<file path="src/rtl/shared_dout_arbiter_if.sv">
`default_nettype none
// +--------------------------------------------------------------------------+
// | shared_dout_arbiter_if                                                   |
// | Request/data/grant bundle between requesters and the shared register.   |
// | Revision: 1.0                                                            |
// +--------------------------------------------------------------------------+
interface shared_dout_arbiter_if #(
  parameter int NREQ = 4,
  parameter int DW   = 4
);
  logic [NREQ-1:0]    REQ;
  logic [NREQ*DW-1:0] DIN;
  logic [NREQ-1:0]    GNT;
  logic [DW-1:0]      DOUT;
  logic               SELOUT;
  logic               BUSY;

  modport master (output REQ, DIN, input GNT, DOUT, SELOUT, BUSY);
  modport slave  (input REQ, DIN, output GNT, DOUT, SELOUT, BUSY);
endinterface
`default_nettype wire

</file>
<file path="src/rtl/shared_dout_arbiter.sv">
`default_nettype none
// +--------------------------------------------------------------------------+
// | shared_dout_arbiter                                                      |
// | Shared DW-bit register loaded by NREQ requesters via req/grant; counts  |
// | when idle. ARB_FIXED_PRIO_EN selects fixed priority instead of RR.       |
// | Revision: 1.0                                                            |
// +--------------------------------------------------------------------------+
module shared_dout_arbiter #(
  parameter int NREQ     = 4,
  parameter int DW       = 4,
  parameter int HOLD_MAX = 3
) (
  input  logic                 CLK,
  input  logic                 RST,
  shared_dout_arbiter_if.slave bus
);

  localparam int              c_PW        = (NREQ > 1) ? $clog2(NREQ) : 1;
  localparam logic [3:0]      c_HOLD_LAST = 4'(HOLD_MAX - 1);
  localparam logic [c_PW-1:0] c_PTR_RST   = c_PW'(NREQ - 1);

  typedef enum logic [1:0] {
    S_IDLE    = 2'd0,
    S_GRANT   = 2'd1,
    S_RELEASE = 2'd2
  } state_t;

  state_t          r_state, w_state_nxt;
  logic [NREQ-1:0] r_gnt,   w_gnt_nxt;
  logic [DW-1:0]   r_dout,  w_dout_nxt;
  logic            r_sel,   w_sel_nxt;
  logic [3:0]      r_hold,  w_hold_nxt;
  logic [c_PW-1:0] r_ptr,   w_ptr_nxt;
  logic [c_PW-1:0] r_gidx,  w_gidx_nxt;

  logic [c_PW-1:0] w_lo, w_hi, w_winner;
  logic            w_hi_ok;
  logic            w_req_g;
  logic [DW-1:0]   w_din_g;

  // w_lo: lowest requesting index; w_hi: lowest requesting index above the pointer
  always_comb begin
    w_lo    = '0;
    w_hi    = '0;
    w_hi_ok = 1'b0;
    for (int i = NREQ - 1; i >= 0; i--) begin
      if (bus.REQ[i]) begin
        w_lo = c_PW'(i);
        if (c_PW'(i) > r_ptr) begin
          w_hi    = c_PW'(i);
          w_hi_ok = 1'b1;
        end
      end
    end
  end

`ifdef ARB_FIXED_PRIO_EN
  assign w_winner = w_lo;
`else
  assign w_winner = w_hi_ok ? w_hi : w_lo;
`endif

  always_comb begin
    w_req_g = 1'b0;
    w_din_g = '0;
    for (int i = 0; i < NREQ; i++) begin
      if (r_gidx == c_PW'(i)) begin
        w_req_g = bus.REQ[i];
        w_din_g = bus.DIN[i*DW +: DW];
      end
    end
  end

  always_comb begin
    w_state_nxt = r_state;
    w_gnt_nxt   = r_gnt;
    w_dout_nxt  = r_dout + DW'(1);
    w_sel_nxt   = 1'b0;
    w_hold_nxt  = r_hold;
    w_ptr_nxt   = r_ptr;
    w_gidx_nxt  = r_gidx;
    case (r_state)
      S_GRANT: begin
        if (w_req_g) begin
          w_dout_nxt = w_din_g;
          w_sel_nxt  = 1'b1;
          w_hold_nxt = r_hold + 4'd1;
          if (r_hold == c_HOLD_LAST) begin
            w_gnt_nxt   = '0;
            w_state_nxt = S_RELEASE;
          end
        end else begin
          w_gnt_nxt   = '0;
          w_state_nxt = S_RELEASE;
        end
      end
      default: begin
        // RELEASE re-arbitrates on its exit edge, giving the one-cycle grant gap
        w_gnt_nxt   = '0;
        w_state_nxt = S_IDLE;
        if (|bus.REQ) begin
          w_state_nxt = S_GRANT;
          w_gnt_nxt   = NREQ'(1) << w_winner;
          w_hold_nxt  = '0;
          w_gidx_nxt  = w_winner;
`ifndef ARB_FIXED_PRIO_EN
          w_ptr_nxt   = w_winner;
`endif
        end
      end
    endcase
  end

  always_ff @(posedge CLK or negedge RST) begin
    if (!RST) begin
      r_state <= S_IDLE;
      r_gnt   <= '0;
      r_dout  <= '0;
      r_sel   <= 1'b0;
      r_hold  <= '0;
      r_ptr   <= c_PTR_RST;
      r_gidx  <= '0;
    end else begin
      r_state <= w_state_nxt;
      r_gnt   <= w_gnt_nxt;
      r_dout  <= w_dout_nxt;
      r_sel   <= w_sel_nxt;
      r_hold  <= w_hold_nxt;
      r_ptr   <= w_ptr_nxt;
      r_gidx  <= w_gidx_nxt;
    end
  end

  assign bus.GNT    = r_gnt;
  assign bus.DOUT   = r_dout;
  assign bus.SELOUT = r_sel;
  assign bus.BUSY   = (r_state != S_IDLE);

endmodule
`default_nettype wire

</file>
<file path="src/flat_wrapper.sv">
// flat-port wrapper written by rule: the top's interface ports become plain ports
module shared_dout_arbiter_flat 
#(
  parameter int NREQ     = 4,
  parameter int DW       = 4,
  parameter int HOLD_MAX = 3
)
  (CLK, RST, bus_REQ, bus_DIN, bus_GNT, bus_DOUT, bus_SELOUT, bus_BUSY);
  shared_dout_arbiter_if #(.NREQ(NREQ), .DW(DW)) bus_i ();
  input  logic CLK;
  input  logic RST;
  input wire logic [$bits(bus_i.REQ)-1:0] bus_REQ;
  input wire logic [$bits(bus_i.DIN)-1:0] bus_DIN;
  output wire logic [$bits(bus_i.GNT)-1:0] bus_GNT;
  output wire logic [$bits(bus_i.DOUT)-1:0] bus_DOUT;
  output wire logic [$bits(bus_i.SELOUT)-1:0] bus_SELOUT;
  output wire logic [$bits(bus_i.BUSY)-1:0] bus_BUSY;
  assign bus_i.REQ = bus_REQ;
  assign bus_i.DIN = bus_DIN;
  assign bus_GNT = bus_i.GNT;
  assign bus_DOUT = bus_i.DOUT;
  assign bus_SELOUT = bus_i.SELOUT;
  assign bus_BUSY = bus_i.BUSY;
  shared_dout_arbiter #(.NREQ(NREQ), .DW(DW), .HOLD_MAX(HOLD_MAX)) u_core (.CLK(CLK), .RST(RST), .bus(bus_i));
endmodule
</file>
<file path="config.mk">
export PLATFORM = asap7
export DESIGN_NAME = shared_dout_arbiter_flat
export DESIGN_NICKNAME = d
export VERILOG_FILES = /design/src/rtl/shared_dout_arbiter_if.sv /design/src/rtl/shared_dout_arbiter.sv /design/src/flat_wrapper.sv
export SDC_FILE = /design/constraint.sdc
export NUM_CORES = 1
export LEC_CHECK = 0
export BUFFER_PORTS_ARGS = -buffer_cell BUFx3_ASAP7_75t_R
export CORE_MARGIN = 2
export CORE_UTILIZATION = 56
export CORNER = WC
export CTS_BUF_LIST = BUFx4_ASAP7_75t_R BUFx8_ASAP7_75t_R
export DETAILED_ROUTE_END_ITERATION = 6
export PLACE_DENSITY = 0.84
export SLEW_MARGIN = 20
export SYNTH_ARGS = -nofsm -noshare
export SYNTH_HDL_FRONTEND = slang
export SYNTH_SLANG_ARGS = --single-unit
</file>
<file path="constraint.sdc">
# times in ps, capacitances in fF
create_clock -name CLK -period 550 [get_ports CLK]
set_input_delay 55 -clock CLK [delete_from_list [all_inputs] [get_ports CLK]]
set_output_delay 55 -clock CLK [all_outputs]
set_load 3 [all_outputs]
</file>
Word-level counts from Yosys, hierarchy flattened. Cells that the tools add are included.

ROM bits: 0. Output and inout bits: 10. Word-level logic and storage cells: 67. Bits in writable memories: 0. Latch bits: 0. Memories kept: 0. Bits of input ports: 22. Bits in registers: 19.

Shift operators: 1. Mux-type cells: 40. $lt $le $gt $ge: 3. Div/mod/pow operators: 0. Reductions and logical operators: 6. Bitwise operators: 1. Add/subtract/negate cells: 2. Eq/ne operators: 7. Multiply operators: 0.

Operator list (count): 4-bit two-way mux (13); 2-bit two-way mux (14); 1-bit two-way mux (13); 4-bit by 1-bit adder with 4-bit output, second input constant (2); 2-bit by 1-bit == test with 1-bit output, second input constant (2); 2-bit == test, second input constant (2); 4-bit by 2-bit == test with 1-bit output, second input constant (1); 2-bit greater-than comparator, first input constant (2); 2-bit AND reduction (2); 2-bit nonzero test (2); 4-bit OR reduction (1); 1-bit by 2-bit << shifter with 4-bit output, first input constant (1); 3-bit != test, second input constant (1); 1-bit by 2-bit greater-than comparator with 1-bit output, first input constant (1); 2-bit logical NOT (1); 2-bit by 1-bit != test with 1-bit output, second input constant (1); 1-bit NOT (1).

Logic depth before layout (Yosys ltp). Gate-level depths: netlist of run 1.

Word-level depth: 11. Mapped depth: 8. Mapped depth without buffers: 6.

Worst setup path before layout of run 1. No wires, ideal clock.

Kind: reg2reg. From: reg u_core.r_gidx[0]. To: reg u_core.r_state[1]. Stages on the path, launching flop included: 8. Period minus slack after synthesis: 404.2 ps. Arrival time: 368.4 ps. Data required time: 514.3 ps. Buffers on the path: 2. Path slack: 145.8 ps. Setup time: 35.7 ps. Path through: DFFASRHQNx1 -> BUFx12f -> INVx8 -> AO21x1 -> AOI22x1 -> OR2x2 -> BUFx2 -> AND3x1.

Cells in the longest elaborated chain, start to end: 7. Elaborated cells between the ends (all ways): 11. Classes of those cells: eq/ne: 4; mux: 6; reduce/logical: 1.

RTL lines: start, declared (line shared_dout_arbiter.sv:34) `logic [c_PW-1:0] r_gidx, w_gidx_nxt;`; start signal, assigned (line shared_dout_arbiter.sv:130) `r_gidx <= w_gidx_nxt;`; 2-bit logical NOT (line shared_dout_arbiter.sv:67) `if (r_gidx == c_PW'(i)) begin`; 1-bit two-way mux (3 in a row) (line shared_dout_arbiter.sv:67); 1-bit two-way mux * (line shared_dout_arbiter.sv:67); 2-bit two-way mux (line shared_dout_arbiter.sv:84) `if (w_req_g) begin`; 2-bit two-way mux (line shared_dout_arbiter.sv:82) `case (r_state)`; end signal, assigned (line shared_dout_arbiter.sv:124) `r_state <= w_state_nxt;`; end, declared (line shared_dout_arbiter.sv:28) `state_t r_state, w_state_nxt;`.

Mark *: on every way between the ends. The rest lies on a longest branch, timed or not. A chain may end at the register's enable or synchronous reset.

Worst setup path in the final report of run 1.
From: reg u_core.r_gidx[0]. To: reg u_core.r_dout[0] (netlist: u_core.bus.DOUT[0]).

Cells in the longest elaborated chain, start to end: 7. Elaborated cells between the ends (all ways): 14. Classes of those cells: eq/ne: 3; mux: 10; reduce/logical: 1.

RTL lines: 2-bit logical NOT (line shared_dout_arbiter.sv:67); 4-bit two-way mux / 1-bit two-way mux (equally long branches) (4 in a row) (line shared_dout_arbiter.sv:67); 4-bit two-way mux * (line shared_dout_arbiter.sv:84); 4-bit two-way mux * (line shared_dout_arbiter.sv:82); via u_core.w_dout_nxt[0] (line shared_dout_arbiter.sv:30) `logic [DW-1:0] r_dout, w_dout_nxt;`; end signal, assigned (line shared_dout_arbiter.sv:126) `r_dout <= w_dout_nxt;`; end, declared (line shared_dout_arbiter.sv:30).

Mark *: on every way through the listed nets, which the timed path passes. The rest lies on a longest branch.

==> results of run 1 <==
## layer usage
| layer | GRT usage | vias to the layer above | share of wire |
|---|---|---|---|
| M4 | 0.02925 | 18 | 0.13 |
| M7 | 0 | - | 0 |
| M1 | - | 522 | - |
| M3 | 0.09915 | 76 | 0.50 |
| M5 | 0.01596 | 0 | 0.048 |
| M6 | 0 | 0 | 0 |
| M2 | 0.08825 | 692 | 0.32 |
## cells in the mapped netlist (all sizes together)
library cell / number
OA211: 3
TIEHI: 1
OR4: 1
AOI221: 2
OAI21: 6
AO21: 21
INV: 20
XOR2: 1
AND3: 6
AOI21: 1
OR2: 6
AOI22: 1
AO221: 1
NOR2: 1
XNOR2: 1
OR3: 3
AO22: 2
DFFASRHQN: 19
BUF: 4
OAI22: 5
NAND2: 5
OA21: 6
AND2: 12
AND4: 1
## where the power goes
| part | internal [W] | switching, W | total (W) |
|---|---|---|---|
| clock network | 0.00000808 | 0.00000952 | 0.0000176 |
| logic | 0.0000638 | 0.0000607 | 0.000125 |
| registers | 0.0000508 | 0.0000168 | 0.0000676 |
## registers in the layout (all words and copies together) (netlist names)
register / cells
u_core.r_ptr: 2
u_core.bus.SELOUT: 1
u_core.r_hold: 4
u_core.bus.GNT: 4
u_core.r_state: 2
u_core.bus.DOUT: 4
u_core.r_gidx: 2
## final cells by class
class / count / share of cell area
Tie cell: 19 / 0.03750
Sequential cell: 19 / 0.3250
Clock buffer: 3 / 0.01382
Inverter: 20 / 0.04474
Tap cell: 40 / 0.05263
Clock inverter: 1 / 0.002632
Timing Repair Buffer: 33 / 0.1289
Multi-Input combinational cell: 85 / 0.3947
## kinds of logic (layout without fill, tap and decap cells)
family,Yosys count,count (layout),share of synthesized area
compound gates,48,48,0.3042
simple gates,35,35,0.1762
buf+inv,24,57,0.08811
flops,19,19,0.4106
xor+xnor,2,2,0.01829
other cells,1,19,0.002494
## stage by stage
stage	setup slack, ps	instances	instance area [sq um]
after floorplan	145.8	147	18.33
after detailed placement	109.2	215	21.72
after global routing	92.98	220	22.16
final	109.0	220	22.16
after global placement	116.2	215	21.72
after CTS	107.6	220	22.16
## what timing repair did
action,CTS,global route
endpoints found under the setup margin,0,0
hold buffers,1,0
endpoints found under the hold margin,19,0
setup buffers,0,0
## final timing paths
path	cells past startpoint	to
max	6	u_core.bus.DOUT[0]
min	2	u_core.r_hold[0]
max reg2reg	6	u_core.bus.DOUT[0]
min reg2reg	1	u_core.bus.GNT[0]
max in group asynchronous	2	u_core.r_ptr[1]
min in group CLK	4	u_core.bus.GNT[0]
## critical path, stage by stage (launching register included)
cell and delay (ps):
DFFASRHQNx1 135, AND2x2 52, AO21x1 41, AOI22x1 54, INVx2 47, OA211x2 69
AO21x2 39
==> impl_results.md, run 1 <==
- Highest-count cells in the layout ignoring fill and taps: 31 x BUFx3, 19 x AO21x1, 19 x DFFASRHQNx1, 19 x TIEHIx1, 18 x INVx1
- Yosys top cell area share: 0.4106
- Worst-Margin Slew: 106.5 ps
- RSZ-0062 raised after global routing: false
- Synth cell types: 29
- DR DRC count: 0
- All-Layer GR Usage: 0.04762
- Yosys reg bits: 19
- Hold slack: 3.113 ps
- Yosys warning count: 1
- Filler Cell Count: 179
- Wire length on M4: 45 microns
- Synth-to-Final Area Change: 26.35%
- M2 Wirelength: 112 microns
- Worst setup EP type: register
- DRT Pass-1 Iters: 4
- Final Hold Fails: 0
- Gpl congestion: 0.5005
- Area of the multi-input gates: 8.748 sq um
- Design Power: 0.0002099 W
- Part of the Yosys area used for sequential elements: 0.4106
- GRT Residual Overflow: 0
- Worst Path Max Fanout: 11
- Vias per cell: 5.945
- Crit share post-route: 0.8019
- Top cells by area, synth: DFFASRHQNx1 41%, AO21x1 9.5%, AND2x2 6.0%, INVx1 4.5%, OAI22x1 4.2%
- Diode count: 0
- Status: finished clean
- Port Buf Inserts: 31
- CTS tree: done
- CP Class: reg -> reg
- Commonest non-fill, non-tap cell in the layout: BUFx3
- Skew final: 4.558 ps
- CP arrival: 510 ps
- Clock Root Buffer: BUFx4
- PwrDens: 9472 mW/mm^2
- Routed Antenna Nets: 0
- Worst EP required: 619 ps
- Initial Util: 0.5897
- CP startpoint: u_core.r_gidx[0]
- Num rows: 20
- Layout Utilization: 0.7451
- Mean Syn Cell Area: 0.1360 sq um
- Mapped Cells: 129
- FF-to-FF Start: u_core.r_gidx[0]
- Final min period: 441.0 ps
- Slew Limit Fails: 0
- Slew Limit Headroom: 0.6671
- Clock Latency Late Sink: 73 ps
- Largest net degree at the start of global routing: 20
- Die Wd: 9.596 microns
- H-tree level count: 1
- Cell Area, Synth: 17.54 sq um
- First-pass GRT wire length: 572 microns
- HPWL Detailed: 304.6 microns
- Maximum root-to-sink buffer count: 2
- Initial DRC count: 25
- Reg area: 7.203 sq um
- WL final: 352 microns
- Core ar.: 29.74 sq um
- Cells resized by post-CTS repair: 0
- Leak: 216.1 nW
- Die Y: 9.596 microns
- Share of cells above drive strength 1: 0.3889
- Fmax: 2267 MHz
- Vias: 1,308
- Nets: 203
- Total Die Area: 92.08 sq um
- Largest area contributor in the netlist: DFFASRHQNx1
- Worst Setup Start Kind: register
- Num CTS Buffers: 3
- Routed length per instance: 1.600 microns
- M3 WL post-DR: 176 microns
- Number of clock sinks: 19
- Top Ports: 32
- Fin Setup TNS: 0 ps
- Vias in the first global route: 1,299
- Reg2reg setup slack: 109 ps
- CTS clk-pin slew, worst paths: 33 ps
- Max rail drop VDD: 5.987 mV
- Final setup violating endpoints: 0
- Max Cap Viol: 0
- Hold WC Path Type: in -> async
(Power assumes the default switching activity.)
==> inputs of run 2 (changes only) <==
==> constraint.sdc (replaced) <==
# times in ps, capacitances in fF
create_clock -name CLK -period 458 [get_ports CLK]
set_input_delay 45.8 -clock CLK [delete_from_list [all_inputs] [get_ports CLK]]
set_output_delay 45.8 -clock CLK [all_outputs]
set_load 3 [all_outputs]
==> run 2 against run 1 <==
Against the previous run: fmax is 2.5% higher; worst hold slack better by 19 ps; final area is 1.2% higher; core utilization is 0.93 points higher; wire length is 2.3% higher; sequential cell count stayed put.
==> impl_results.md, run 2 (synthesized netlist as in run 1, its figures left out) <==
- Gpl congestion: 0.5067
- Status: finished clean
- Port Buf Inserts: 31
- Worst EP required: 526 ps
- Largest net degree at the start of global routing: 18
- Vias: 1,359
- Highest-count cells in the layout ignoring fill and taps: 32 x BUFx3, 19 x AO21x1, 19 x DFFASRHQNx1, 19 x TIEHIx1, 18 x INVx1
- Max Cap Viol: 0
- Worst setup EP type: register
- Fmax: 2325 MHz
- CP Class: reg -> reg
- Initial DRC count: 34
- All-Layer GR Usage: 0.04879
- Nets: 206
- Reg2reg setup slack: 28 ps
- RSZ-0062 raised after global routing: false
- Routed length per instance: 1.614 microns
- GRT Residual Overflow: 0
- Worst Setup Start Kind: register
- H-tree level count: 1
- Clock Root Buffer: BUFx4
- Max rail drop VDD: 6.741 mV
- Final min period: 430.1 ps
- Commonest non-fill, non-tap cell in the layout: BUFx3
- Initial Util: 0.5897
- Synth-to-Final Area Change: 27.93%
- Maximum root-to-sink buffer count: 2
- Reg area: 7.203 sq um
- Reg2reg path depth: 7
- Skew final: 3.991 ps
- Layout Utilization: 0.7544
- Num CTS Buffers: 3
- Fin Setup TNS: 0 ps
- Slew Limit Fails: 0
- CTS tree: done
- Final Hold Fails: 0
- Cells resized by post-CTS repair: 0
- Vias per cell: 6.094
- Post-CTS setup buffers: 0
- Cell area after layout: 22.44 sq um
- Hold WC Path Type: in -> async
- WL final: 360 microns
- HPWL Detailed: 298.2 microns
- Slew Limit Headroom: 0.6525
- DR DRC count: 0
- Die Wd: 9.596 microns
- CP arrival: 498 ps
- Top Ports: 32
- PwrDens: 11,340 mW/mm^2
- Design Power: 0.0002544 W
- FF-to-FF Start: u_core.r_gidx[0]
- Die Y: 9.596 microns
- Filler Cell Count: 177
- Diode count: 0
- First-pass GRT wire length: 577 microns
- Area of the multi-input gates: 8.748 sq um
- Number of clock sinks: 19
- Crit share post-route: 0.9390
- Vias in the first global route: 1,307
- Core ar.: 29.74 sq um
- Num rows: 20
- CTS Hold Bufs: 4
- Routed Antenna Nets: 0
- Leak: 220.4 nW
- Reg-to-reg endpoint: u_core.bus.DOUT[0]
- Share of cells above drive strength 1: 0.3989
- DRT Pass-1 Iters: 4
- Final setup violating endpoints: 0
- Worst Path Max Fanout: 11
- CTS clk-pin slew, worst paths: 32 ps
- Worst-Margin Slew: 111.2 ps
- Clock Latency Late Sink: 73 ps
- Dpl cell area: 21.74 sq um
- Total Die Area: 92.08 sq um
==> run 2: changes by cell type in the layout (fill, tap and decap cells not counted) <==
cell   before  now
INVx2       2    1
BUFx3      31   32
BUFx2       2    4
BUFx4       3    4
==> run 2: worst max path at each step <==
| stage | start | depth (start not counted) | endpoint | slack [ps] |
|---|---|---|---|---|
| 2_1_floorplan | u_core.r_gidx[0] | 7 | u_core.r_state[1] | 54 |
| 3_3_place_gp | u_core.r_gidx[0] | 7 | u_core.bus.DOUT[1] | 42 |
| 3_5_place_dp | u_core.r_gidx[0] | 7 | u_core.bus.DOUT[0] | 33 |
| 4_1_cts | u_core.r_gidx[0] | 7 | u_core.bus.DOUT[0] | 28 |
| 5_1_grt | u_core.r_gidx[0] | 7 | u_core.bus.DOUT[0] | 14 |
| 6_report | u_core.r_gidx[0] | 7 | u_core.bus.DOUT[0] | 28 |
==> run 2: final cells by class <==
class	instances	share of cell area
inverters	20	0.04418
clock buffers	4	0.01819
well taps	40	0.05198
tie cells	19	0.03704
flip-flops and latches	19	0.3210
multi-input cells	85	0.3899
repair buffers	36	0.1378
==> run 2: power by group <==
group / switching, W / leakage (nW) / internal (W)
clock network: 0.0000112 / 6.60 / 0.0000123
registers: 0.0000180 / 42.4 / 0.0000610
logic: 0.0000748 / 171 / 0.0000770
total: 0.000104 / 220 / 0.000150
==> run 2: through the flow <==
stage	cells	hold WS (ps)	worst slack [ps]
after CTS	223	19.72	28.05
after global routing	223	26.30	13.84
after floorplan	147	2.958	53.84
final	223	21.88	27.92
after detailed placement	215	59.30	33.23
after global placement	215	57.98	41.80
==> run 2: worst max-delay path: stages (launching register included) <==
cell and delay (ps):
DFFASRHQNx1 98, BUFx3 55, INVx8 20, AO21x1 40, AOI22x1 53, INVx2 46
OA211x2 69, AO21x2 40
==> run 2: layer usage <==
layer / track usage / wire length (microns) / vias up
M7: 0 / 0 / -
M6: 0 / 0 / 0
M5: 0.01733 / 16 / 0
M4: 0.02880 / 50 / 19
M3: 0.1049 / 181 / 85
M2: 0.08675 / 112 / 727
M1: - / - / 528
==> inputs of run 3 (changes only) <==
--- a/config.mk
+++ b/config.mk
@@ -7,11 +7,11 @@
 export LEC_CHECK = 0
 export BUFFER_PORTS_ARGS = -buffer_cell BUFx3_ASAP7_75t_R
 export CORE_MARGIN = 2
-export CORE_UTILIZATION = 56
+export CORE_UTILIZATION = 50
 export CORNER = WC
 export CTS_BUF_LIST = BUFx4_ASAP7_75t_R BUFx8_ASAP7_75t_R
 export DETAILED_ROUTE_END_ITERATION = 6
-export PLACE_DENSITY = 0.84
+export PLACE_DENSITY = 0.8
 export SLEW_MARGIN = 20
 export SYNTH_ARGS = -nofsm -noshare
 export SYNTH_HDL_FRONTEND = slang
==> constraint.sdc (replaced) <==
# times in ps, capacitances in fF
create_clock -name CLK -period 390 [get_ports CLK]
set_input_delay 39 -clock CLK [delete_from_list [all_inputs] [get_ports CLK]]
set_output_delay 39 -clock CLK [all_outputs]
set_load 3 [all_outputs]
==> run 3 against run 2 <==
Against the previous run: clock-buffer cell count fell by 1; fmax rose by 13%; combinational power rose by 32%; sequential power rose by 14%; setup slack got worse by 19 ps.
==> impl_results.md, run 3 (synthesized netlist as in run 1, its figures left out) <==
- Synth-to-Final Area Change: 33.75%
- Initial Util: 0.5304
- Final setup violating endpoints: 0
- DR DRC count: 0
- Maximum root-to-sink buffer count: 2
- Slew Limit Headroom: 0.6086
- First-pass GRT wire length: 654 microns
- Filler Cell Count: 184
- Final min period: 380.9 ps
- All-Layer GR Usage: 0.05016
- Vias: 1,425
- Max rail drop VDD: 8.236 mV
- Nets: 219
- Core ar.: 33.07 sq um
- CTS clk-pin slew, worst paths: 35 ps
- Commonest non-fill, non-tap cell in the layout: BUFx3
- Hold WC Path Type: in -> async
- Largest net degree at the start of global routing: 19
- Routed Antenna Nets: 0
- Skew final: 4.219 ps
- Number of clock sinks: 19
- Design Power: 0.0003172 W
- Worst EP required: 460 ps
- Setup ws final: 9.141 ps
- CP arrival: 451 ps
- Final Hold Fails: 0
- Die Y: 9.922 microns
- Total Die Area: 98.45 sq um
- Share of cells above drive strength 1: 0.4337
- Diode count: 0
- Leak: 235.5 nW
- WL final: 400 microns
- Routed length per instance: 1.681 microns
- Status: finished clean
- GRT Residual Overflow: 0
- CP Class: reg -> reg
- CTS tree: done
- Clock Latency Late Sink: 74 ps
- RSZ-0062 raised after global routing: true
- Vias in the first global route: 1,446
- Worst Path Max Fanout: 5
- Num rows: 21
- Worst-Margin Slew: 125.2 ps
- Worst setup EP type: register
- Port Buf Inserts: 31
- HPWL Detailed: 325.8 microns
- Crit share post-route: 0.9766
- DRT Pass-1 Iters: 2
- Initial DRC count: 19
- Die Wd: 9.922 microns
- Highest-count cells in the layout ignoring fill and taps: 33 x BUFx3, 19 x INVx1, 19 x AO21x1, 19 x DFFASRHQNx1, 19 x TIEHIx1
- Fmax: 2626 MHz
- Top Ports: 32
- H-tree level count: 1
- DP Worst Slack: -9.679 ps
- PwrDens: 13,520 mW/mm^2
- Num CTS Buffers: 3
- Max Cap Viol: 0
- Gpl congestion: 0.5067
- Clock Root Buffer: BUFx4
- Vias per cell: 5.987
- Slew Limit Fails: 0
- Worst Setup Start Kind: register
run 3: changes by cell type in the layout (fill, tap and decap cells not counted):
cell and change:
INVx2 +1, INVx1 +1, BUFx3 +1, BUFx2 +10, BUFx6f +1, BUFx4 -1
run 3: what timing repair did:
| action | in CTS | in global routing |
|---|---|---|
| cloned | 0 | 1 |
| endpoints found under the setup margin | 4 | 5 |
| pin swaps | 0 | 1 |
| endpoints found under the hold margin | 19 | 0 |
| setup buffers | 2 | 1 |
| gates resized for setup | 1 | 2 |
| hold buffers | 4 | 0 |
run 3: metal layers:
layer | vias up | routed length, microns | global-route usage
M3 | 72 | 229 | 0.1183
M5 | 0 | 24 | 0.02043
M7 | - | 0 | 0
M2 | 772 | 120 | 0.08629
M6 | 0 | 0 | 0
M1 | 554 | - | -
M4 | 27 | 26 | 0.01639
run 3: area by class of cell:
type                            count  area [sq um]  area share
Tie cell                           19        0.8311     0.03543
Clock buffer                        3        0.3062     0.01305
Inverter                           20        0.9914     0.04226
Clock inverter                      1       0.05832    0.002486
Multi-Input combinational cell     85         8.748      0.3729
Timing Repair Buffer               48         4.053      0.1728
Tap cell                           42         1.225     0.05221
Sequential cell                    19         7.203      0.3070
Timing Repair inverter              1       0.04374    0.001865
run 3: worst paths after layout:
check,startpoint,to,slack (ps),depth (start not counted)
setup reg to reg,u_core.r_gidx[0],u_core.bus.DOUT[3],9,7
hold / removal,RST,u_core.r_ptr[0],8,4
max in group asynchronous,RST,u_core.r_ptr[1],247,5
min in group CLK,bus_REQ[3],u_core.bus.GNT[1],20,4
hold reg to reg,u_core.bus.GNT[2],u_core.bus.GNT[2],84,1
setup / recovery,u_core.r_gidx[0],u_core.bus.DOUT[3],9,7
run 3: per-stage QoR:
step                hold slack (ps)  setup TNS (ps)  utilization  cell area [sq um]  cells
global placement              52.69               0       0.6790              22.45    226
floorplan                    -3.842          -29.97            -              18.31    147
finish                        7.751               0       0.7094              23.46    238
detailed placement            53.21          -27.83       0.6790              22.45    226
CTS                           8.208               0       0.7050              23.31    236
global route                  8.400          -3.199       0.7094              23.46    238
run 3: power by group:
group          switching (W)  internal, W
registers          0.0000185    0.0000716
logic              0.0000962     0.000104
clock network      0.0000147    0.0000114
run 3: worst max-delay path, stage by stage, from the launching register on:
cell	delay, ps
DFFASRHQNx1	113
BUFx6f	45
BUFx3	34
AND2x2	30
AO21x1	32
OR2x2	34
OA211x2	52
AO21x1	35
